`src/rtl/pipeline_hazard_ctrl_pkg.sv`:
```
// Shared encodings for the pipeline hazard controller and the forwarding logic.
// Pure declarations: no latency, no handshake.
package pipeline_hazard_ctrl_pkg;

  typedef enum logic [1:0] {
    HZ_RUN      = 2'd0,
    HZ_MEM_WAIT = 2'd1,
    HZ_ERROR    = 2'd2
  } hz_state_e;

  localparam logic [4:0] REG_ZERO = 5'd0;

endpackage

```
`src/rtl/pipeline_hazard_ctrl_if.sv`:
```
// Hazard-controller bundle: ID/EX/MEM hazard inputs, stage controls and perf counters.
// Master drives the pipeline status, slave (the controller) drives the controls.
interface pipeline_hazard_ctrl_if #(
  parameter int CNT_W = 32
);
  logic [4:0]       id_rs;
  logic [4:0]       id_rt;
  logic             id_uses_rs;
  logic             id_uses_rt;
  logic             id_jump;
  logic             ex_memtoreg;
  logic [4:0]       ex_write_reg;
  logic             ex_branch_taken;
  logic             dmem_req;
  logic             dmem_ready;
  logic             pc_en;
  logic             pc_sel_branch;
  logic             ifid_en;
  logic             ifid_flush;
  logic             idex_en;
  logic             idex_flush;
  logic             exmem_en;
  logic             memwb_bubble;
  logic             mem_err;
  logic [CNT_W-1:0] stall_cnt;
  logic [CNT_W-1:0] flush_cnt;

  modport master (
    output id_rs, id_rt, id_uses_rs, id_uses_rt, id_jump,
           ex_memtoreg, ex_write_reg, ex_branch_taken, dmem_req, dmem_ready,
    input  pc_en, pc_sel_branch, ifid_en, ifid_flush, idex_en, idex_flush,
           exmem_en, memwb_bubble, mem_err, stall_cnt, flush_cnt
  );

  modport slave (
    input  id_rs, id_rt, id_uses_rs, id_uses_rt, id_jump,
           ex_memtoreg, ex_write_reg, ex_branch_taken, dmem_req, dmem_ready,
    output pc_en, pc_sel_branch, ifid_en, ifid_flush, idex_en, idex_flush,
           exmem_en, memwb_bubble, mem_err, stall_cnt, flush_cnt
  );
endinterface

```
`src/rtl/pipeline_hazard_ctrl_load_use_detect.sv`:
```
// Flags an ID instruction that reads the destination of a load still in EX.
// Purely combinational, zero latency, no handshake.
module load_use_detect
  import pipeline_hazard_ctrl_pkg::*;
(
  input  logic [4:0] id_rs,
  input  logic [4:0] id_rt,
  input  logic       id_uses_rs,
  input  logic       id_uses_rt,
  input  logic       ex_memtoreg,
  input  logic [4:0] ex_write_reg,
  output logic       lu
);
  logic rs_hit;
  logic rt_hit;

  assign rs_hit = id_uses_rs && (id_rs == ex_write_reg);
  assign rt_hit = id_uses_rt && (id_rt == ex_write_reg);
  // $zero is never a real producer, so a load targeting it cannot create a hazard.
  assign lu     = ex_memtoreg && (ex_write_reg != REG_ZERO) && (rs_hit || rt_hit);
endmodule

```
`src/rtl/pipeline_hazard_ctrl.sv`:
```
// Stage enable/flush/bubble sequencer for load-use, branch, jump and slow data memory.
// Controls are combinational (zero latency); a stalled dmem access freezes every stage.
module pipeline_hazard_ctrl
  import pipeline_hazard_ctrl_pkg::*;
#(
  parameter int MEM_TIMEOUT = 16,
  parameter int CNT_W       = 32
) (
  input logic                  clk,
  input logic                  rst_n,
  pipeline_hazard_ctrl_if.slave hz
);
  localparam int WCNT_W = $clog2(MEM_TIMEOUT) + 1;

  hz_state_e         state_q, state_d;
  logic [WCNT_W-1:0] wcnt_q, wcnt_d;
  logic [CNT_W-1:0]  stall_cnt_q, stall_cnt_d;
  logic [CNT_W-1:0]  flush_cnt_q, flush_cnt_d;
  logic              mem_err_q, mem_err_d;
  logic              lu;
  logic              freeze;

  load_use_detect u_load_use_detect (
    .id_rs        (hz.id_rs),
    .id_rt        (hz.id_rt),
    .id_uses_rs   (hz.id_uses_rs),
    .id_uses_rt   (hz.id_uses_rt),
    .ex_memtoreg  (hz.ex_memtoreg),
    .ex_write_reg (hz.ex_write_reg),
    .lu           (lu)
  );

  always_comb begin
    state_d = state_q;
    wcnt_d  = wcnt_q;
    freeze  = 1'b0;
    case (state_q)
      HZ_RUN: begin
        if (hz.dmem_req && !hz.dmem_ready) begin
          freeze  = 1'b1;
          state_d = HZ_MEM_WAIT;
          wcnt_d  = WCNT_W'(1);
        end
      end
      HZ_MEM_WAIT: begin
        if (!hz.dmem_ready) begin
          freeze = 1'b1;
          if (wcnt_q >= WCNT_W'(MEM_TIMEOUT - 1)) state_d = HZ_ERROR;
          else                                    wcnt_d  = wcnt_q + WCNT_W'(1);
        end else begin
          state_d = HZ_RUN;
          wcnt_d  = '0;
        end
      end
      HZ_ERROR: freeze = 1'b1;
      default: begin
        state_d = HZ_RUN;
        wcnt_d  = '0;
      end
    endcase
  end

  // Released cycles (RUN or MEM_WAIT with ready) all share the branch > load-use > jump ladder.
  always_comb begin
    hz.pc_en         = 1'b1;
    hz.pc_sel_branch = 1'b0;
    hz.ifid_en       = 1'b1;
    hz.ifid_flush    = 1'b0;
    hz.idex_en       = 1'b1;
    hz.idex_flush    = 1'b0;
    hz.exmem_en      = 1'b1;
    hz.memwb_bubble  = 1'b0;
    if (freeze) begin
      hz.pc_en        = 1'b0;
      hz.ifid_en      = 1'b0;
      hz.idex_en      = 1'b0;
      hz.exmem_en     = 1'b0;
      hz.memwb_bubble = 1'b1;
    end else if (hz.ex_branch_taken) begin
      hz.pc_sel_branch = 1'b1;
      hz.ifid_flush    = 1'b1;
      hz.idex_flush    = 1'b1;
    end else if (lu) begin
      hz.pc_en      = 1'b0;
      hz.ifid_en    = 1'b0;
      hz.idex_flush = 1'b1;
    end else if (hz.id_jump) begin
      hz.ifid_flush = 1'b1;
    end
  end

  always_comb begin
    stall_cnt_d = stall_cnt_q;
    flush_cnt_d = flush_cnt_q;
    if (!hz.pc_en && (stall_cnt_q != '1))     stall_cnt_d = stall_cnt_q + 1'b1;
    if (hz.ifid_flush && (flush_cnt_q != '1)) flush_cnt_d = flush_cnt_q + 1'b1;
    mem_err_d = mem_err_q || (state_d == HZ_ERROR);
  end

  always_ff @(posedge clk or negedge rst_n) begin
    if (!rst_n) begin
      state_q     <= HZ_RUN;
      wcnt_q      <= '0;
      stall_cnt_q <= '0;
      flush_cnt_q <= '0;
      mem_err_q   <= 1'b0;
    end else begin
      state_q     <= state_d;
      wcnt_q      <= wcnt_d;
      stall_cnt_q <= stall_cnt_d;
      flush_cnt_q <= flush_cnt_d;
      mem_err_q   <= mem_err_d;
    end
  end

  assign hz.mem_err   = mem_err_q;
  assign hz.stall_cnt = stall_cnt_q;
  assign hz.flush_cnt = flush_cnt_q;
endmodule

```
`src/flat_wrapper.sv`:
```
// flat-port wrapper written by rule: the top's interface ports become plain ports
module pipeline_hazard_ctrl_flat import pipeline_hazard_ctrl_pkg::*;
#(
  parameter int MEM_TIMEOUT = 16,
  parameter int CNT_W       = 32
)
  (clk, rst_n, hz_id_rs, hz_id_rt, hz_id_uses_rs, hz_id_uses_rt, hz_id_jump, hz_ex_memtoreg, hz_ex_write_reg, hz_ex_branch_taken, hz_dmem_req, hz_dmem_ready, hz_pc_en, hz_pc_sel_branch, hz_ifid_en, hz_ifid_flush, hz_idex_en, hz_idex_flush, hz_exmem_en, hz_memwb_bubble, hz_mem_err, hz_stall_cnt, hz_flush_cnt);
  pipeline_hazard_ctrl_if #(.CNT_W(CNT_W)) hz_i ();
  input logic clk;
  input logic rst_n;
  input wire logic [$bits(hz_i.id_rs)-1:0] hz_id_rs;
  input wire logic [$bits(hz_i.id_rt)-1:0] hz_id_rt;
  input wire logic [$bits(hz_i.id_uses_rs)-1:0] hz_id_uses_rs;
  input wire logic [$bits(hz_i.id_uses_rt)-1:0] hz_id_uses_rt;
  input wire logic [$bits(hz_i.id_jump)-1:0] hz_id_jump;
  input wire logic [$bits(hz_i.ex_memtoreg)-1:0] hz_ex_memtoreg;
  input wire logic [$bits(hz_i.ex_write_reg)-1:0] hz_ex_write_reg;
  input wire logic [$bits(hz_i.ex_branch_taken)-1:0] hz_ex_branch_taken;
  input wire logic [$bits(hz_i.dmem_req)-1:0] hz_dmem_req;
  input wire logic [$bits(hz_i.dmem_ready)-1:0] hz_dmem_ready;
  output wire logic [$bits(hz_i.pc_en)-1:0] hz_pc_en;
  output wire logic [$bits(hz_i.pc_sel_branch)-1:0] hz_pc_sel_branch;
  output wire logic [$bits(hz_i.ifid_en)-1:0] hz_ifid_en;
  output wire logic [$bits(hz_i.ifid_flush)-1:0] hz_ifid_flush;
  output wire logic [$bits(hz_i.idex_en)-1:0] hz_idex_en;
  output wire logic [$bits(hz_i.idex_flush)-1:0] hz_idex_flush;
  output wire logic [$bits(hz_i.exmem_en)-1:0] hz_exmem_en;
  output wire logic [$bits(hz_i.memwb_bubble)-1:0] hz_memwb_bubble;
  output wire logic [$bits(hz_i.mem_err)-1:0] hz_mem_err;
  output wire logic [$bits(hz_i.stall_cnt)-1:0] hz_stall_cnt;
  output wire logic [$bits(hz_i.flush_cnt)-1:0] hz_flush_cnt;
  assign hz_i.id_rs = hz_id_rs;
  assign hz_i.id_rt = hz_id_rt;
  assign hz_i.id_uses_rs = hz_id_uses_rs;
  assign hz_i.id_uses_rt = hz_id_uses_rt;
  assign hz_i.id_jump = hz_id_jump;
  assign hz_i.ex_memtoreg = hz_ex_memtoreg;
  assign hz_i.ex_write_reg = hz_ex_write_reg;
  assign hz_i.ex_branch_taken = hz_ex_branch_taken;
  assign hz_i.dmem_req = hz_dmem_req;
  assign hz_i.dmem_ready = hz_dmem_ready;
  assign hz_pc_en = hz_i.pc_en;
  assign hz_pc_sel_branch = hz_i.pc_sel_branch;
  assign hz_ifid_en = hz_i.ifid_en;
  assign hz_ifid_flush = hz_i.ifid_flush;
  assign hz_idex_en = hz_i.idex_en;
  assign hz_idex_flush = hz_i.idex_flush;
  assign hz_exmem_en = hz_i.exmem_en;
  assign hz_memwb_bubble = hz_i.memwb_bubble;
  assign hz_mem_err = hz_i.mem_err;
  assign hz_stall_cnt = hz_i.stall_cnt;
  assign hz_flush_cnt = hz_i.flush_cnt;
  pipeline_hazard_ctrl #(.MEM_TIMEOUT(MEM_TIMEOUT), .CNT_W(CNT_W)) u_core (.clk(clk), .rst_n(rst_n), .hz(hz_i));
endmodule
```
`config.mk`:
```
export PLATFORM = asap7
export DESIGN_NAME = pipeline_hazard_ctrl_flat
export DESIGN_NICKNAME = d
export VERILOG_FILES = /design/src/rtl/pipeline_hazard_ctrl_pkg.sv /design/src/rtl/pipeline_hazard_ctrl_if.sv /design/src/rtl/pipeline_hazard_ctrl_load_use_detect.sv /design/src/rtl/pipeline_hazard_ctrl.sv /design/src/flat_wrapper.sv
export SDC_FILE = /design/constraint.sdc
export NUM_CORES = 1
export LEC_CHECK = 0
export ABC_AREA = 1
export BUFFER_PORTS_ARGS = -buffer_cell BUFx2_ASAP7_75t_R
export CAP_MARGIN = 25
export CORE_MARGIN = 1
export CORE_UTILIZATION = 45
export CORNER = BC
export DETAILED_ROUTE_END_ITERATION = 8
export PLACE_DENSITY = 0.76
export SLEW_MARGIN = 40
export SYNTH_ARGS = -nofsm -noshare
export SYNTH_HDL_FRONTEND = slang
export SYNTH_SLANG_ARGS = --single-unit
```
`constraint.sdc`:
```
# times in ps, capacitances in fF
create_clock -name clk -period 710 [get_ports clk]
set_input_delay 142 -clock clk [delete_from_list [all_inputs] [get_ports clk]]
set_output_delay 142 -clock clk [all_outputs]
set_load 1 [all_outputs]
```
`asap7_excerpts/config.mk`:
```
# From asap7/config.mk (excerpt)
# The design's config.mk overrides what is set with ?=.
export DONT_USE_CELLS          = *x1p*_ASAP7* *xp*_ASAP7*
export DONT_USE_CELLS          += SDF* ICG*
export MIN_ROUTING_LAYER       ?= M2
export MIN_CLK_ROUTING_LAYER   ?= M4
export MAX_ROUTING_LAYER       ?= M7
```
`asap7_excerpts/tech.lef`:
```
# From asap7/lef/asap7_tech_1x_201209.lef (excerpt)
LAYER M2
  TYPE ROUTING ;
  DIRECTION HORIZONTAL ;
  WIDTH 0.018 ;
  PITCH 0.045 0.036 ;
END M2
LAYER M3
  TYPE ROUTING ;
  DIRECTION VERTICAL ;
  PITCH 0.036 ;
  WIDTH 0.018 ;
END M3
LAYER M4
  TYPE ROUTING ;
  DIRECTION HORIZONTAL ;
  PITCH 0.048 ;
  WIDTH 0.024 ;
END M4
LAYER M5
  TYPE ROUTING ;
  DIRECTION VERTICAL ;
  PITCH 0.048 ;
  WIDTH 0.024 ;
END M5
LAYER M6
  TYPE ROUTING ;
  DIRECTION HORIZONTAL ;
  PITCH 0.064 ;
  WIDTH 0.032 ;
END M6
LAYER M7
  TYPE ROUTING ;
  DIRECTION VERTICAL ;
  PITCH 0.064 ;
  WIDTH 0.032 ;
  TYPE ROUTING ;
  DIRECTION VERTICAL ;
END M7
# From asap7/lef/asap7sc7p5t_28_R_1x_220121a.lef (excerpt)
SITE asap7sc7p5t
  CLASS CORE ;
  SIZE 0.054 BY 0.270 ;
END asap7sc7p5t
```
`asap7_excerpts/setRC.tcl`:
```
# From asap7/setRC.tcl (excerpt)
# Resistance in kohm and capacitance in fF, per um of wire. Final timing uses extracted values instead.
set_layer_rc -layer M2 -resistance 4.62311E-02 -capacitance 1.84542E-01
set_layer_rc -layer M3 -resistance 3.63251E-02 -capacitance 1.53955E-01
set_layer_rc -layer M4 -resistance 2.03083E-02 -capacitance 1.89434E-01
set_layer_rc -layer M5 -resistance 1.93005E-02 -capacitance 1.71593E-01
set_layer_rc -layer M6 -resistance 1.18619E-02 -capacitance 1.76146E-01
set_layer_rc -layer M7 -resistance 1.25311E-02 -capacitance 1.47030E-01
set_wire_rc -signal -resistance 3.23151E-02 -capacitance 1.73323E-01
set_wire_rc -clock -resistance 5.13971E-02 -capacitance 1.44549E-01
```
`asap7_excerpts/cells.lib`:
```
/* An excerpt, not the whole library; the values are those that the flow read. Cells: for some kinds
   of gate, the type with the most total area after synthesis of run 1. It also covers part of the
   worst setup path after layout of run 1. Some of that path's arcs have their delay table, with
   only the index points near the path's slews and loads. Of an arc's conditions, only those that
   set its delay on the path are kept. Further tables are examples, with their first few index
   points only. All files have the units and conditions of the first. Everything else is left out.
   */
/* asap7/lib/NLDM/asap7sc7p5t_AO_RVT_FF_nldm_211120.lib.gz */
library (asap7sc7p5t_AO_RVT_FF_nldm_211120) {
  delay_model : table_lookup;
  capacitive_load_unit (1,ff);
  leakage_power_unit : "1pW";
  time_unit : "1ps";
  voltage_unit : "1V";
  nom_temperature : 0;
  nom_voltage : 0.77;
  operating_conditions (PVT_0P77V_0C) {
    process : 1;
    temperature : 0;
    voltage : 0.77;
  }
  lu_table_template (delay_template_7x7_x1) {
    variable_1 : input_net_transition;
    variable_2 : total_output_net_capacitance;
  }
  cell (AOI21x1_ASAP7_75t_R) {
    area : 0.11664;
    pin (Y) {
      direction : output;
      function : "(!A1 * !B) + (!A2 * !B)";
      timing () {
        related_pin : "A2";
        timing_sense : negative_unate;
        timing_type : combinational;
        cell_fall (delay_template_7x7_x1) {
          index_1 ("5, 10, 20");
          index_2 ("1.44, 2.88");
          values ( \
            "7.53782, 10.4532", \
            "8.51255, 11.4528", \
            "10.0469, 13.3079" \
          );
        }
      }
    }
    pin (A1) {
      direction : input;
      capacitance : 1.23979;
      rise_capacitance : 1.22328;
      fall_capacitance : 1.23979;
    }
    pin (A2) {
      direction : input;
      capacitance : 1.08977;
      rise_capacitance : 1.08884;
      fall_capacitance : 1.08977;
    }
    pin (B) {
      direction : input;
      capacitance : 1.24162;
      rise_capacitance : 1.24162;
      fall_capacitance : 1.23913;
    }
  }
}
/* asap7/lib/NLDM/asap7sc7p5t_INVBUF_RVT_FF_nldm_220122.lib.gz */
library (asap7sc7p5t_INVBUF_RVT_FF_nldm_211120) {
  lu_table_template (delay_template_7x7_x1) {
    variable_1 : input_net_transition;
    variable_2 : total_output_net_capacitance;
  }
  cell (BUFx2_ASAP7_75t_R) {
    area : 0.0729;
    pin (Y) {
      direction : output;
      function : "A";
      timing () {
        related_pin : "A";
        timing_sense : positive_unate;
        timing_type : combinational;
        cell_rise (delay_template_7x7_x1) {
          index_1 ("5, 10, 20, 40, 80");
          index_2 ("1.44, 2.88, 5.76");
          values ( \
            "12.833, 15.1458, 19.2469", \
            "14.375, 16.6819, 20.7855", \
            "17.1077, 19.4002, 23.4934", \
            "20.8177, 23.184, 27.2907", \
            "25.6039, 28.1015, 32.3042" \
          );
        }
      }
    }
    pin (A) {
      direction : input;
      capacitance : 0.577042;
      rise_capacitance : 0.577042;
      fall_capacitance : 0.576706;
    }
  }
  cell (BUFx6f_ASAP7_75t_R) {
    area : 0.1458;
    pin (Y) {
      direction : output;
      function : "A";
      timing () {
        related_pin : "A";
        timing_sense : positive_unate;
        timing_type : combinational;
        cell_rise (delay_template_7x7_x1) {
          index_1 ("40, 80");
          index_2 ("11.52, 23.04, 46.08");
          values ( \
            "23.5191, 28.9429, 39.4394", \
            "28.2278, 33.6601, 44.03" \
          );
        }
      }
    }
    pin (A) {
      direction : input;
      capacitance : 1.33316;
      rise_capacitance : 1.33316;
      fall_capacitance : 1.32962;
    }
  }
}
/* asap7/lib/NLDM/asap7sc7p5t_OA_RVT_FF_nldm_211120.lib.gz */
library (asap7sc7p5t_OA_RVT_FF_nldm_211120) {
  cell (OAI21x1_ASAP7_75t_R) {
    area : 0.11664;
    leakage_power () {
      value : 91.5746;
    }
    pin (Y) {
      direction : output;
      function : "(!A1 * !A2) + (!B)";
    }
    pin (A1) {
      direction : input;
      capacitance : 1.23921;
      rise_capacitance : 1.23921;
      fall_capacitance : 1.22492;
    }
    pin (A2) {
      direction : input;
      capacitance : 1.07892;
      rise_capacitance : 1.07761;
      fall_capacitance : 1.07892;
    }
    pin (B) {
      direction : input;
      capacitance : 1.37889;
      rise_capacitance : 1.37827;
      fall_capacitance : 1.37889;
    }
  }
}
/* asap7/lib/NLDM/asap7sc7p5t_SIMPLE_RVT_FF_nldm_211120.lib.gz */
library (asap7sc7p5t_SIMPLE_RVT_FF_nldm_250407) {
  lu_table_template (delay_template_7x7) {
    variable_1 : input_net_transition;
    variable_2 : total_output_net_capacitance;
  }
  power_lut_template (power_template_7x7) {
    variable_1 : input_transition_time;
    variable_2 : total_output_net_capacitance;
  }
  cell (NAND2x1_ASAP7_75t_R) {
    area : 0.08748;
    cell_leakage_power : 73.0228;
    leakage_power () {
      value : 73.0228;
    }
    pin (Y) {
      direction : output;
      function : "(!A) + (!B)";
      timing () {
        related_pin : "A";
        timing_sense : negative_unate;
        timing_type : combinational;
        cell_rise (delay_template_7x7) {
          index_1 ("5, 10");
          index_2 ("0.72, 1.44, 2.88");
          values ( \
            "7.75494, 9.7572, 13.6493", \
            "9.39398, 11.4082, 15.3268" \
          );
        }
      }
      timing () {
        related_pin : "B";
        timing_sense : negative_unate;
        timing_type : combinational;
        cell_rise (delay_template_7x7) {
          index_1 ("10, 20");
          index_2 ("0.72, 1.44");
          values ( \
            "7.80387, 9.91639", \
            "10.0462, 12.84" \
          );
        }
      }
    }
    pin (A) {
      direction : input;
      capacitance : 1.07898;
      rise_capacitance : 1.07898;
      fall_capacitance : 1.04531;
    }
    pin (B) {
      direction : input;
      capacitance : 1.08055;
      rise_capacitance : 1.07894;
      fall_capacitance : 1.08055;
    }
  }
  cell (NOR2x1_ASAP7_75t_R) {
    area : 0.08748;
    pin (Y) {
      direction : output;
      function : "(!A * !B)";
      timing () {
        related_pin : "B";
        timing_sense : negative_unate;
        timing_type : combinational;
        cell_fall (delay_template_7x7) {
          index_1 ("20, 40");
          index_2 ("0.72, 1.44, 2.88");
          values ( \
            "8.81029, 11.4265, 15.6103", \
            "11.1162, 14.5169, 20.0074" \
          );
        }
      }
    }
    pin (A) {
      direction : input;
      capacitance : 1.08944;
      rise_capacitance : 1.05275;
      fall_capacitance : 1.08944;
    }
    pin (B) {
      direction : input;
      capacitance : 1.10419;
      rise_capacitance : 1.10419;
      fall_capacitance : 1.10223;
    }
  }
  cell (XNOR2x2_ASAP7_75t_R) {
    area : 0.16038;
    pin (Y) {
      direction : output;
      function : "(A * B) + (!A * !B)";
      timing () {
        related_pin : "A";
        timing_sense : negative_unate;
        timing_type : combinational;
        when : "!B";
        cell_fall (delay_template_7x7) {
          index_1 ("10, 20, 40");
          index_2 ("1.44, 2.88");
          values ( \
            "25.8455, 28.4222", \
            "28.2334, 30.7988", \
            "31.4746, 34.0404" \
          );
        }
      }
    }
    pin (A) {
      direction : input;
      capacitance : 1.08224;
      rise_capacitance : 1.07583;
      fall_capacitance : 1.08224;
    }
    pin (B) {
      direction : input;
      capacitance : 1.01434;
      rise_capacitance : 1.01434;
      fall_capacitance : 0.918217;
    }
  }
  cell (XOR2x2_ASAP7_75t_R) {
    area : 0.16038;
    cell_leakage_power : 157.72;
    leakage_power () {
      value : 157.72;
    }
    pin (Y) {
      direction : output;
      function : "(A * !B) + (!A * B)";
      internal_power () {
        related_pin : "B";
        rise_power (power_template_7x7) {
          index_1 ("5, 10");
          index_2 ("1.44, 2.88, 5.76");
          values ( \
            "1.3127, 1.32641, 1.34903", \
            "1.30027, 1.31675, 1.33465" \
          );
        }
      }
    }
    pin (A) {
      direction : input;
      capacitance : 0.995826;
      rise_capacitance : 0.918719;
      fall_capacitance : 0.995826;
    }
    pin (B) {
      direction : input;
      capacitance : 1.08174;
      rise_capacitance : 1.08174;
      fall_capacitance : 1.0752;
    }
  }
}
/* asap7/lib/NLDM/asap7sc7p5t_SEQ_RVT_FF_nldm_220123.lib */
library (asap7sc7p5t_SEQ_RVT_FF_nldm_220123) {
  power_lut_template (passive_power_template_7x1) {
    variable_1 : input_transition_time;
  }
  cell (DFFASRHQNx1_ASAP7_75t_R) {
    area : 0.37908;
    leakage_power () {
      value : 190.671;
    }
    pin (QN) {
      direction : output;
      function : "IQN";
    }
    pin (CLK) {
      direction : input;
      capacitance : 0.503152;
      rise_capacitance : 0.503152;
      fall_capacitance : 0.502958;
      internal_power () {
        when : "(!D * !RESETN * !SETN * !QN)";
        rise_power (passive_power_template_7x1) {
          index_1 ("5, 10, 20");
          values ( \
            "0.3345, 0.32966, 0.324972" \
          );
        }
      }
    }
    pin (D) {
      direction : input;
      capacitance : 0.623429;
      rise_capacitance : 0.623429;
      fall_capacitance : 0.620511;
    }
    pin (RESETN) {
      direction : input;
      capacitance : 0.802909;
      rise_capacitance : 0.802909;
      fall_capacitance : 0.800303;
    }
    pin (SETN) {
      direction : input;
      capacitance : 1.16446;
      rise_capacitance : 1.16211;
      fall_capacitance : 1.16446;
    }
    ff (IQN,IQNN) {
      clear : "!SETN";
      clocked_on : "CLK";
      next_state : "!D";
      preset : "!RESETN";
    }
  }
}
```
; Word-level counts from Yosys, hierarchy flattened
; Index checks and enable logic that the tools add are counted.
[word_totals]
regBits = 72
input_bits = 24
[op_classes]
reduce_logical = 14
eq_ne = 9
n_mux = 25
bitwise = 1
order_cmp = 1
addsub = 3
[ops]
columns = cell, count
row1 = "adder 32 x 1 -> 32 bit, second input constant", 2
row2 = "inequality test 32 bit, second input constant", 2
row3 = two-way mux 1 bit, 16
row4 = two-way mux 5 bit, 3
row5 = case mux 5 bit (3 select lines), 1
row6 = equality test 5 bit, 2
row7 = logical AND 1 bit, 7
row8 = two-way mux 2 bit, 3
row9 = case mux 2 bit (3 select lines), 1
row10 = "adder 5 x 1 -> 5 bit, second input constant", 1
row11 = ">= comparator 5 x 4 -> 1 bit, second input constant", 1
row12 = nonzero test 5 bit, 1
row13 = "equality test 2 bit, second input constant", 2
row14 = "inequality test 3 bit, second input constant", 1
row15 = case mux 1 bit (3 select lines), 1
row16 = AND reduction 3 bit, 1
row17 = "equality test 2 x 1 -> 1 bit, second input constant", 1
row18 = logical NOT 1 bit, 2
row19 = logical NOT 2 bit, 1
row20 = logical OR 1 bit, 2
row21 = "inequality test 2 x 1 -> 1 bit, second input constant", 1
row22 = NOT 1 bit, 1

; Depth between registers and ports, before layout
; Gate-level depths: netlist of run 1.
[logic_depth]
word_depth = 9
mapped_depth = 12
mapped_depth_nobuf = 11

; Cells and area by module
; Synthesis of run 1 repeated with hierarchy kept, for this count alone.
[hier_totals]
cells_unflattened = 723
area_unflattened_um2 = 89.900
[by_module_without_submodules]
columns = module, cells_each, n_inst, area_per_inst_um2
row1 = pipeline_hazard_ctrl, 700, 1, 86.911
row2 = load_use_detect, 23, 1, 2.989

; Least setup slack after synthesis of run 1
; OpenSTA, ideal clock, no wires.
[synth_path]
path_type = in2out
from = input port hz_id_rt[4]
to = output port hz_pc_en
n_path_buf = 3
arrival_time_ps = 290.8
stages = 9
slack_ps = 277.2
required_ps = 568.0
path_cell_list = XNOR2x2 -> NAND2x1 -> NOR2x1 -> NAND2x1 -> AOI21x1 -> AOI21x1 -> BUFx3 -> BUFx2 -> BUFx2
[synth_between]
elab_chain_cells = 7
[synth_lines]
columns = item, line_no
row1 = start: declaration, flat_wrapper.sv:12  ; input wire logic [$bits(hz_i.id_rt)-1:0] hz_id_rt;
row2 = equality test 5 bit, pipeline_hazard_ctrl_load_use_detect.sv:18  ; assign rt_hit = id_uses_rt && (id_rt == ex_write_reg);
row3 = logical AND 1 bit, pipeline_hazard_ctrl_load_use_detect.sv:18
row4 = logical OR 1 bit, pipeline_hazard_ctrl_load_use_detect.sv:20  ; assign lu = ex_memtoreg && (ex_write_reg != REG_ZERO) && (rs_hit || rt_hit);
row5 = logical AND 1 bit, pipeline_hazard_ctrl_load_use_detect.sv:20
row6 = two-way mux 1 bit (3 in a row), n/a
row7 = end: declaration, flat_wrapper.sv:21  ; output wire logic [$bits(hz_i.pc_en)-1:0] hz_pc_en;
; Every way passes these cells.

; Worst setup path in the final report of run 1
[layout_path]
from = input port hz_ex_write_reg[4]
to = output port hz_ifid_en
[layout_between]
elab_chain_cells = 7
[layout_lines]
columns = item, line_no
row1 = start: declaration, flat_wrapper.sv:17  ; input wire logic [$bits(hz_i.ex_write_reg)-1:0] hz_ex_write_reg;
row2 = "equality test 5 bit, on equally long branches", "pipeline_hazard_ctrl_load_use_detect.sv:17, pipeline_hazard_ctrl_load_use_detect.sv:18"
row3 = "logical AND 1 bit, on equally long branches", "pipeline_hazard_ctrl_load_use_detect.sv:17, pipeline_hazard_ctrl_load_use_detect.sv:18"
row4 = logical OR 1 bit, pipeline_hazard_ctrl_load_use_detect.sv:20
row5 = logical AND 1 bit (*), pipeline_hazard_ctrl_load_use_detect.sv:20
row6 = two-way mux 1 bit (*), pipeline_hazard_ctrl.sv:83  ; end else if (lu) begin
row7 = two-way mux 1 bit (*), pipeline_hazard_ctrl.sv:79  ; end else if (hz.ex_branch_taken) begin
row8 = two-way mux 1 bit (*), pipeline_hazard_ctrl.sv:73  ; if (freeze) begin
row9 = end: declaration, flat_wrapper.sv:23  ; output wire logic [$bits(hz_i.ifid_en)-1:0] hz_ifid_en;
; Mark *: on every way between the ends. The rest lies on a longest branch, timed or not.

; Use of the excerpt's cells after synthesis of run 1
[synth_cell_usage]
columns = cell_type, count, area_um2
row1 = DFFASRHQNx1, 72, 27.294
row2 = XOR2x2, 62, 9.944
row3 = NAND2x1, 106, 9.273
row4 = OAI21x1, 68, 7.932
row5 = NOR2x1, 55, 4.811
row6 = XNOR2x2, 11, 1.764
row7 = AOI21x1, 4, 0.467
row8 = BUFx2, 6, 0.437
row9 = BUFx6f, 1, 0.146
row10 = types not in the excerpt (22), 225, 19.654
row11 = all cells, 610, 81.721

; Slew, load and delay along the final worst setup path of run 1
; Extracted parasitics: loads include the wires, and delays are computed at the effective capacitance, not at the whole load.
[layout_launch]
path_type = in2out
port_arrival_ps = 142.0
[layout_arcs]
columns = cell_type, arc, edges, input_wire_delay_ps, in_slew_ps, load_cap_fF, arc_delay_ps
row1 = BUFx2, A -> Y, rise -> rise, 0.0, 0.1, 4.78, 16.2
row2 = XNOR2x2, A -> Y, rise -> fall, 0.2, 17.7, 1.06, 27.0
row3 = NAND2x1, A -> Y, fall -> rise, 0.0, 7.5, 2.74, 14.0
row4 = NOR2x1, B -> Y, rise -> fall, 0.2, 21.5, 1.21, 10.8
row5 = NAND2x1, B -> Y, fall -> rise, 0.1, 13.0, 1.16, 9.8
row6 = AOI21x1, A2 -> Y, rise -> fall, 0.1, 12.4, 1.92, 9.9
row7 = AOI21x1, A2 -> Y, fall -> rise, 0.1, 15.4, 6.93, 25.1
row8 = BUFx6f, A -> Y, rise -> rise, 2.2, 47.7, 13.13, 24.0
row9 = BUFx2, A -> Y, rise -> rise, 3.1, 20.7, 1.15, 16.8
[layout_capture]
arrival_time_ps = 301.7
required_ps = 568.0
slack_ps = 266.3

==> results of run 1 <==
-- where the power goes --
part	total, mW	internal (mW)	leakage [nW]	switching (mW)
combinational	0.247	0.0918	42.8	0.155
clock	0.109	0.0510	1.34	0.0580
sequential	0.144	0.123	7.48	0.0200
-- routing by layer --
layer / global-route usage (%) / up-vias / part of all wire, %
M1: - / 2135 / -
M2: 18.0 / 3016 / 40
M3: 14.1 / 277 / 46
M4: 2.97 / 45 / 11
M5: 2.32 / 0 / 3.1
M6: 0 / 0 / 0
M7: 0 / - / 0
-- synth_stat cells (all sizes together) --
library cell | instances | area (µm²)
NAND2 | 129 | 12.6
OR2 | 1 | 0.0875
BUF | 18 | 1.87
AO21 | 10 | 0.875
AND2 | 13 | 1.20
OA21 | 4 | 0.408
AND4 | 6 | 0.612
XOR2 | 62 | 9.94
OR4 | 3 | 0.306
OAI21 | 68 | 7.93
NOR3 | 7 | 1.25
NAND3 | 14 | 2.38
INV | 96 | 4.30
AND5 | 2 | 0.233
TIEHI | 1 | 0.0437
DFFASRHQN | 72 | 27.3
NOR2 | 61 | 5.69
AND3 | 28 | 2.45
AOI21 | 4 | 0.467
XNOR2 | 11 | 1.76
-- kinds of logic (layout without fill, tap and decap cells) --
group,after synthesis,after routing,synth area share (%)
compound gates,86,86,11.8
flops,72,72,33.4
xor+xnor,73,73,14.3
simple gates,264,264,32.8
buf+inv,114,214,7.55
other cells,1,72,0.0535
-- cell type report --
cell class,count,area (µm²)
Clock buffer,12,1.40
Clock inverter,4,0.321
Fill cell,961,82.8
Inverter,96,4.30
Multi-Input combinational cell,423,48.2
Sequential cell,72,27.3
Tap cell,98,2.86
Tie cell,72,3.15
Timing Repair Buffer,102,7.58
-- worst max-delay path: cells and delay by family --
family	cells	cell delay, ps
XOR/XNOR	1	27
buffers and inverters	3	57
AO/OA/AOI/OAI	2	35
AND/OR/NAND/NOR	3	35
-- placed cells by master, fill, tap and decap left out, types with 7 or more instances in the layout --
cell type    instances
NAND2x1            106
BUFx2               97
INVx1               89
DFFASRHQNx1         72
TIEHIx1             72
OAI21x1             68
XOR2x2              62
NOR2x1              55
AND3x1              28
NAND2x2             23
NAND3x1             13
AND2x2              12
XNOR2x2             11
AO21x1              10
BUFx4                9
INVx2                7
-- flip-flops by register name, indices dropped and copies added (netlist names) --
name                 count
u_core.hz.flush_cnt     32
u_core.hz.mem_err        1
u_core.hz.stall_cnt     32
u_core.state_q           2
u_core.wcnt_q            5
-- path summary, 6_finish.rpt --
path                                            to  slack (ps)  depth (start not counted)
hold reg to reg            u_core.hz.flush_cnt[31]          37                          1
setup / recovery                        hz_ifid_en         266                          9
hold / removal             u_core.hz.flush_cnt[31]          37                          1
min in group asynchronous  u_core.hz.stall_cnt[22]         107                          1
max in group asynchronous   u_core.hz.flush_cnt[4]         514                          2
setup reg to reg            u_core.hz.stall_cnt[4]         393                         10
-- stage by stage --
step | hold WS (ps) | instances | total power, mW
after detailed placement | 37.4 | 863 | 0.396
after floorplan | 35.9 | 681 | 0.362
after global placement | 36.6 | 862 | 0.392
after global routing | 38.9 | 879 | 0.520
after CTS | 37.5 | 879 | 0.504
final | 37.2 | 879 | 0.500
==> run summary, run 1 <==
## CTS
* depth of the CTS H-tree: 3
* number of buffers created by CTS: 9
* Worst-Skew Late Latency: 47 ps
* count of hold buffers inserted by post-cts repair: 0
* Sinks on Clock Net: 72
* buffer depth of the longest clock path: 2
* TritonCTS clock tree: done
* root buffer selected by CTS: BUFx4
* Clock Pin Slew Worst Setup and Hold Paths: 18 ps
* number of post-CTS setup repair buffers: 0
* Resized cells post-CTS: 0

## Yosys
* number of warning messages in the yosys log: 1
* average footprint of a synthesized cell: 0.134 µm²
* sequential fraction of the synthesis area: 33.4%
* number of library cell types mapped by synthesis: 31
* Gate Count Post-Synth: 610
* FF+latch count, synth: 72
* post-synthesis instance area: 81.7 µm²

## Placed design
* half-perimeter wire length of the detailed placement result: 1130 µm
* IO buf count: 96
* final weighted congestion of routability-driven global placement: 0.558
* setup slack after placement: 265 ps
* Placed Instance Area: 93.4 µm²

## Layout
* post-route cell area: 95.1 µm²
* final core occ: 53.5%
* layout cell share with drive strength beyond 1: 31.6%
* synthesis-to-layout area growth: 16.4%
* final layout net count: 800
* count of inserted antenna diode cells: 0

## Routing
* wire length per cell: 1.66 µm
* via count: 5,473
* M2 Routed Length: 584 µm
* Final Routed Wirelength: 1460 µm
* number of iterations in the first detailed-routing pass: 3
* DR WL M3: 671 µm
* DRT antenna net count: 0
* M4 routed WL: 158 µm
* vias per cell: 6.23
* violation count after the first detailed-route iteration: 85
* drt drc: 0

## Timing
* worst clock skew: 3.38 ps
* final critical delay including setup and external delays: 444 ps
* Final Hold Fails: 0
* setup slack after layout: 266 ps
* sum of negative setup slack: 0 ps
* relative slew slack: 60.1%
* Worst-Margin Slew: 128 ps
* achievable clock frequency: 2250 MHz
* final worst path period share: 62.5%
* Max Transition Viols Final: 0
* setup repair after global routing missed its margin: false
* total of endpoints with negative setup slack in the final report: 0

## Setup path
* crit-path max FO: 11
* worst path cell trace: BUFx2 > XNOR2x2 > NAND2x1 > NOR2x1 > NAND2x1 > AOI21x1 > AOI21x1 > BUFx6f > BUFx2
* RR Startpoint: u_core.hz.stall_cnt[0]
* cell with the largest stage delay on the worst path: XNOR2x2
* critical path capture point type: primary output
* Critical Path Source Type: input pin
* category of the most critical setup path: in2out
* timing startpoint of the critical path: hz_ex_write_reg[4]
* delay of the slowest cell on the worst path: 27 ps
* Arrival @ worst endpoint: 302 ps
* Worst EP required: 568 ps

## Outcome
* status: complete, no violations

## Hold path
* path category of the worst min-delay check: reg2reg
* launch instance of the worst min-delay path: u_core.hz.flush_cnt[31]

## Global route
* vias in the first global route: 5,110
* first-pass GRT wire length: 2410 µm
* residual overflow from global routing: 0
* Global Route Usage Sum: 7.60%
* pin count of the biggest net entering global routing: 44

## Pwr
* worst-case vdd ir drop: 2.16 mV
* leakage power total: 51.6 nW
* PwrDens: 5250 nW/µm²

## Floorplanning
* num rows: 49
* Die Wd: 15.5 µm
* initial core utilization: 45.9%
* Total Die Area: 239 µm²
* Boundary Pins: 97
* floorplan die height: 15.5 µm
* core region area: 178 µm²

## Run
* # Max-Cap Violations: 0

(Power assumes the default switching activity.)
==> run 2, diff against run 1 <==
--- a/config.mk
+++ b/config.mk
@@ -5,14 +5,14 @@
 export SDC_FILE = /design/constraint.sdc
 export NUM_CORES = 1
 export LEC_CHECK = 0
-export ABC_AREA = 1
+export ABC_AREA = 0
 export BUFFER_PORTS_ARGS = -buffer_cell BUFx2_ASAP7_75t_R
 export CAP_MARGIN = 25
 export CORE_MARGIN = 1
 export CORE_UTILIZATION = 45
 export CORNER = BC
 export DETAILED_ROUTE_END_ITERATION = 8
-export PLACE_DENSITY = 0.76
+export PLACE_DENSITY = 0.81
 export SLEW_MARGIN = 40
 export SYNTH_ARGS = -nofsm -noshare
 export SYNTH_HDL_FRONTEND = slang
==> constraint.sdc (replaced) <==
# times in ps, capacitances in fF
create_clock -name clk -period 360 [get_ports clk]
set_input_delay 72 -clock clk [delete_from_list [all_inputs] [get_ports clk]]
set_output_delay 72 -clock clk [all_outputs]
set_load 1 [all_outputs]
==> run 2 against run 1 <==
Against the previous run:
- synthesized area is 29% lower
- sequential share of layout area is 9.2 points higher
- combinational power is 22% higher
- global-route usage is 0.13 points lower
- clock power is 130% higher
- via count is 28% lower
- routed wire length is 28% lower
- critical path type is now reg2reg
- highest routed layer unchanged
==> run summary, run 2 <==
## Outcome
* status: complete, no violations

## Hold path
* path category of the worst min-delay check: in2async

## Placed design
* half-perimeter wire length of the detailed placement result: 820 µm
* IO buf count: 96
* setup slack after placement: 50.1 ps
* cell count after placement: 623
* final weighted congestion of routability-driven global placement: 0.549
* Placed Instance Area: 70.0 µm²

## Routing
* Final Routed Wirelength: 1050 µm
* wire length per cell: 1.64 µm
* drt drc: 0
* number of iterations in the first detailed-routing pass: 4
* violation count after the first detailed-route iteration: 79
* via count: 3,951
* DRT antenna net count: 0
* vias per cell: 6.18

## Yosys
* cell type with the highest aggregate area in the netlist: DFFASRHQNx1
* Yosys top cell area share: 47.0%
* sequential fraction of the synthesis area: 47.0%
* Synth area leaders: DFFASRHQNx1 47%, XNOR2x2 14%, INVx1 5.8%, OR3x1 4.5%, OR4x1 3.9%
* cell types with the highest counts after synthesis: 77 x INVx1, 72 x DFFASRHQNx1, 51 x XNOR2x2, 30 x OR3x1, 22 x OR4x1
* average footprint of a synthesized cell: 0.152 µm²
* number of library cell types mapped by synthesis: 35
* FF+latch count, synth: 72
* primary flip-flop cell chosen by synthesis mapping: DFFASRHQNx1
* post-synthesis async set-or-reset flop share: 100%
* post-synthesis instance area: 58.0 µm²
* Gate Count Post-Synth: 381
* number of warning messages in the yosys log: 1
* most common cell in the synthesized netlist: INVx1

## CTS
* Sinks on Clock Net: 72
* depth of the CTS H-tree: 3
* Resized cells post-CTS: 0
* number of post-CTS setup repair buffers: 0
* number of buffers created by CTS: 9
* root buffer selected by CTS: BUFx4
* TritonCTS clock tree: done
* count of hold buffers inserted by post-cts repair: 0
* Worst-Skew Late Latency: 47 ps
* buffer depth of the longest clock path: 2
* Clock Pin Slew Worst Setup and Hold Paths: 17 ps

## Timing
* achievable clock frequency: 3210 MHz
* Worst-Margin Slew: 176 ps
* final worst path period share: 86.5%
* Max Transition Viols Final: 0
* relative slew slack: 45.1%
* worst hold slack: 33.3 ps
* worst clock skew: 3.45 ps
* setup repair after global routing missed its margin: false
* final critical delay including setup and external delays: 311 ps
* total of endpoints with negative setup slack in the final report: 0
* Final Hold Fails: 0
* sum of negative setup slack: 0 ps
* setup slack after layout: 48.6 ps

## Setup path
* worst path cell trace: OR4x1 > OR4x1 > OR4x1 > NOR2x1 > OR2x2 > NOR3x1 > XNOR2x2
* RR Startpoint: u_core.hz.flush_cnt[0]
* register-to-register setup slack: 49 ps
* capture point of the worst reg-to-reg path: u_core.hz.flush_cnt[25]
* category of the most critical setup path: reg2reg
* endpoint of the most critical setup path: u_core.hz.flush_cnt[25]
* cell with the largest stage delay on the worst path: DFFASRHQNx1
* crit-path max FO: 13
* Critical Path Source Type: register
* critical path capture point type: register
* Register-to-Register Path Depth: 7
* Worst EP required: 393 ps
* delay of the slowest cell on the worst path: 57 ps
* Arrival @ worst endpoint: 344 ps
* timing startpoint of the critical path: u_core.hz.flush_cnt[0]
* cell repeated most along the worst path: OR4x1

## Layout
* area of the multi-input gates: 26.4 µm²
* final layout net count: 576
* sequential standard cell area: 27.3 µm²
* post-route cell area: 72.0 µm²
* most frequent cells in the layout: 96 x BUFx2, 77 x INVx1, 72 x DFFASRHQNx1, 72 x TIEHIx1, 51 x XNOR2x2
* count of inserted antenna diode cells: 0
* final std cells w/o fill: 639
* synthesis-to-layout area growth: 24.1%
* layout cell share with drive strength beyond 1: 37.9%
* filler cell count: 618
* most common library cell in the layout ignoring fill and taps: BUFx2

## Pwr
* internal power consumption: 647 µW
* switching share of power: 31.6%
* sequential share of power: 42.2%
* Clock Power Share: 26.0%
* worst-case vdd ir drop: 7.61 mV
* PwrDens: 13,100 nW/µm²
* combinational share of power: 31.8%
* net load switching power: 300 µW
* leakage power total: 39.8 nW

## Global route
* first-pass GRT wire length: 1750 µm
* Global Route Usage Sum: 7.46%
* pin count of the biggest net entering global routing: 73
* residual overflow from global routing: 0
* vias in the first global route: 3,909

## Run
* # Max-Cap Violations: 0

## Floorplanning
* num rows: 41
* Boundary Pins: 97
* initial core utilization: 46.5%
* core region area: 125 µm²
* Die Wd: 13.4 µm
* Total Die Area: 178 µm²
* floorplan die height: 13.4 µm

[run 2: power groups by stage]
stage | Combinational, mW | Sequential (mW) | Clock [mW]
after floorplan | 0.218 | 0.396 | 0
after global placement | 0.298 | 0.404 | 0
after detailed placement | 0.303 | 0.406 | 0
after CTS | 0.304 | 0.400 | 0.248
after global routing | 0.317 | 0.405 | 0.258
final | 0.301 | 0.400 | 0.246
[run 2: layout make-up]
cell class                 count  share of cell area (%)
timing repair buffer          99                    10.2
clock buffer                  13                    2.57
tap                           82                    3.32
sequential                    72                    37.9
inverter                      77                    4.68
tie                           72                    4.37
multi-input combinational    221                    36.7
clock inverter                 3                   0.304
[run 2: how the worst min path moves through the flow]
stage | startpoint | to | slack [ps]
after CTS | u_core.hz.stall_cnt[31] | u_core.hz.stall_cnt[31] | 41
final | rst_n | u_core.hz.flush_cnt[7] | 33
after global placement | u_core.hz.stall_cnt[31] | u_core.hz.stall_cnt[31] | 40
after floorplan | u_core.hz.stall_cnt[31] | u_core.hz.stall_cnt[31] | 39
after detailed placement | u_core.wcnt_q[3] | u_core.wcnt_q[3] | 41
after global routing | rst_n | u_core.hz.flush_cnt[7] | 39
[run 2: stage by stage]
step	total power [mW]	util, %
finish	0.947	57.6
global placement	0.703	56.0
floorplan	0.614	-
global route	0.980	57.6
CTS	0.952	57.6
detailed placement	0.710	56.0
[run 2: cell families after synthesis]
| family | synth area share (%) |
|---|---|
| and+or+nand+nor | 22.3 |
| DFF | 47.0 |
| xor gates and xnor gates | 15.9 |
| AOI/OAI and AO/OA | 7.36 |
| buffers and inverters | 7.36 |
| other | 0.0754 |
[run 2: metal layers]
metal | routed length [µm] | up-vias | global-route usage (%) | part of all wire (%)
M4 | 111 | 59 | 3.47 | 11
M3 | 512 | 231 | 15.1 | 49
M6 | 0 | 0 | 0 | 0
M1 | - | 1505 | - | -
M5 | 39 | 0 | 2.67 | 3.7
M7 | 0 | - | 0 | 0
M2 | 381 | 2156 | 15.5 | 36
[run 2: worst max-delay path: cells and delay by family, from the launching register on]
kind | cells | cell delay [ps]
DFF | 1 | 57
xor gates and xnor gates | 1 | 25
and+or+nand+nor | 6 | 211
==> run 3, diff against run 2 <==
--- a/config.mk
+++ b/config.mk
@@ -7,12 +7,13 @@
 export LEC_CHECK = 0
 export ABC_AREA = 0
 export BUFFER_PORTS_ARGS = -buffer_cell BUFx2_ASAP7_75t_R
-export CAP_MARGIN = 25
+export CAP_MARGIN = 40
 export CORE_MARGIN = 1
 export CORE_UTILIZATION = 45
 export CORNER = BC
 export DETAILED_ROUTE_END_ITERATION = 8
 export PLACE_DENSITY = 0.81
+export REMOVE_ABC_BUFFERS = 1
 export SLEW_MARGIN = 40
 export SYNTH_ARGS = -nofsm -noshare
 export SYNTH_HDL_FRONTEND = slang
==> run 3 against run 2 <==
Against the previous run:
- die area stayed put
- first-iteration DRC count is 51% higher
- sequential power about the same
- fmax up 0.65%
==> run summary, run 3 (synthesis gave the netlist of run 2 again) <==
## Global route
* vias in the first global route: 3,947
* pin count of the biggest net entering global routing: 29
* residual overflow from global routing: 0
* first-pass GRT wire length: 1800 µm
* Global Route Usage Sum: 7.75%

## Timing
* sum of negative setup slack: 0 ps
* setup repair after global routing missed its margin: false
* Max Transition Viols Final: 0
* Final Hold Fails: 0
* final worst path period share: 85.9%
* relative slew slack: 78.4%
* total of endpoints with negative setup slack in the final report: 0
* achievable clock frequency: 3230 MHz
* setup slack after layout: 50.7 ps
* final critical delay including setup and external delays: 309 ps
* Worst-Margin Slew: 69.0 ps
* worst clock skew: 3.68 ps

## Layout
* final layout net count: 577
* most common library cell in the layout ignoring fill and taps: BUFx2
* layout cell share with drive strength beyond 1: 38.0%
* final std cells w/o fill: 640
* count of inserted antenna diode cells: 0
* synthesis-to-layout area growth: 24.3%
* filler cell count: 632
* post-route cell area: 72.2 µm²
* most frequent cells in the layout: 98 x BUFx2, 77 x INVx1, 72 x DFFASRHQNx1, 72 x TIEHIx1, 51 x XNOR2x2

## Routing
* DRT antenna net count: 0
* violation count after the first detailed-route iteration: 119
* wire length per cell: 1.68 µm
* via count: 3,964
* number of iterations in the first detailed-routing pass: 2
* drt drc: 0
* Final Routed Wirelength: 1070 µm
* vias per cell: 6.19

## Placed design
* IO buf count: 96
* Placed Instance Area: 70.5 µm²
* cell count after placement: 624
* final weighted congestion of routability-driven global placement: 0.543
* setup slack after placement: 48.9 ps
* half-perimeter wire length of the detailed placement result: 851 µm

## Pwr
* worst-case vdd ir drop: 6.38 mV
* switching share of power: 32.7%
* Clock Power Share: 22.8%
* sequential share of power: 43.9%
* leakage power total: 39.9 nW
* net load switching power: 299 µW
* internal power consumption: 615 µW
* combinational share of power: 33.2%
* post-layout total power: 913 µW
* PwrDens: 12,700 nW/µm²

## Setup path
* Register-to-Register Path Depth: 8
* critical path capture point type: primary output
* capture point of the worst reg-to-reg path: u_core.hz.flush_cnt[17]
* category of the most critical setup path: in2out
* Worst EP required: 288 ps
* register-to-register setup slack: 63 ps
* RR Startpoint: u_core.hz.flush_cnt[0]
* crit-path max FO: 5
* Arrival @ worst endpoint: 237 ps
* Critical Path Source Type: input pin

## CTS
* Clock Pin Slew Worst Setup and Hold Paths: 18 ps
* count of hold buffers inserted by post-cts repair: 0
* number of buffers created by CTS: 9
* depth of the CTS H-tree: 3
* buffer depth of the longest clock path: 2
* TritonCTS clock tree: done
* number of post-CTS setup repair buffers: 0
* Resized cells post-CTS: 0
* Sinks on Clock Net: 72
* Worst-Skew Late Latency: 48 ps
* root buffer selected by CTS: BUFx4

## Floorplanning
* initial core utilization: 46.5%
* Boundary Pins: 97
* Die Wd: 13.4 µm
* core region area: 125 µm²
* Total Die Area: 178 µm²
* floorplan die height: 13.4 µm
* num rows: 41

## Run
* # Max-Cap Violations: 0

## Outcome
* status: complete, no violations

## Hold path
* path category of the worst min-delay check: in2async

[run 3: changes by cell type in the layout (fill, tap and decap cells not counted), sizes merged]
cell,change
BUF,+2
INV,-1
[run 3: critical path, cell delays in order]
cell and delay (ps):
BUFx2 14, XNOR2x2 21, AND4x1 21, AO32x1 25, AO21x1 39, INVx1 22
BUFx2 20
[run 3: layout make-up]
class / count / area, µm² / share of cell area, %
multi-input cells: 221 / 26.4 / 36.6
repair buffers: 100 / 7.83 / 10.9
flip-flops and latches: 72 / 27.3 / 37.8
clock buffers: 14 / 1.55 / 2.14
well taps: 82 / 2.39 / 3.31
clock inverters: 2 / 0.146 / 0.202
inverters: 77 / 3.37 / 4.67
tie cells: 72 / 3.15 / 4.36
[run 3: metrics by stage]
step                      util, %  hold slack (ps)
final                        57.8             27.8
after floorplan                 -             38.9
after detailed placement     56.4             42.1
after global routing         57.8             25.3
after CTS                    57.8             27.9
after global placement       55.9             40.7
[run 3: worst max-delay path by stage]
| stage | startpoint | to | slack [ps] |
|---|---|---|---|
| after floorplan | hz_ex_write_reg[4] | hz_ifid_flush | 55 |
| final | hz_ex_write_reg[0] | hz_pc_en | 51 |
| after global routing | hz_ex_write_reg[0] | hz_ifid_en | 43 |
| after detailed placement | hz_ex_write_reg[0] | hz_ifid_en | 49 |
| after global placement | hz_ex_write_reg[4] | hz_pc_en | 54 |
| after CTS | hz_ex_write_reg[0] | hz_ifid_en | 49 |
[run 3: power groups by stage]
stage | combinational (mW) | clock [mW] | sequential, mW
2_1_floorplan | 0.213 | 0 | 0.398
4_1_cts | 0.306 | 0.211 | 0.401
3_3_place_gp | 0.298 | 0 | 0.406
3_5_place_dp | 0.305 | 0 | 0.407
6_report | 0.304 | 0.209 | 0.401
5_1_grt | 0.319 | 0.220 | 0.407
[run 3: per-layer routing]
metal | routed length (µm) | GRT usage [%] | vias to the layer above | share of wire [%]
M5 | 51 | 3.39 | 0 | 4.7
M3 | 537 | 15.4 | 201 | 50
M4 | 98 | 2.86 | 65 | 9.1
M1 | - | - | 1509 | -
M2 | 386 | 16.6 | 2189 | 36
M7 | 0 | 0 | - | 0
M6 | 0 | 0 | 0 | 0
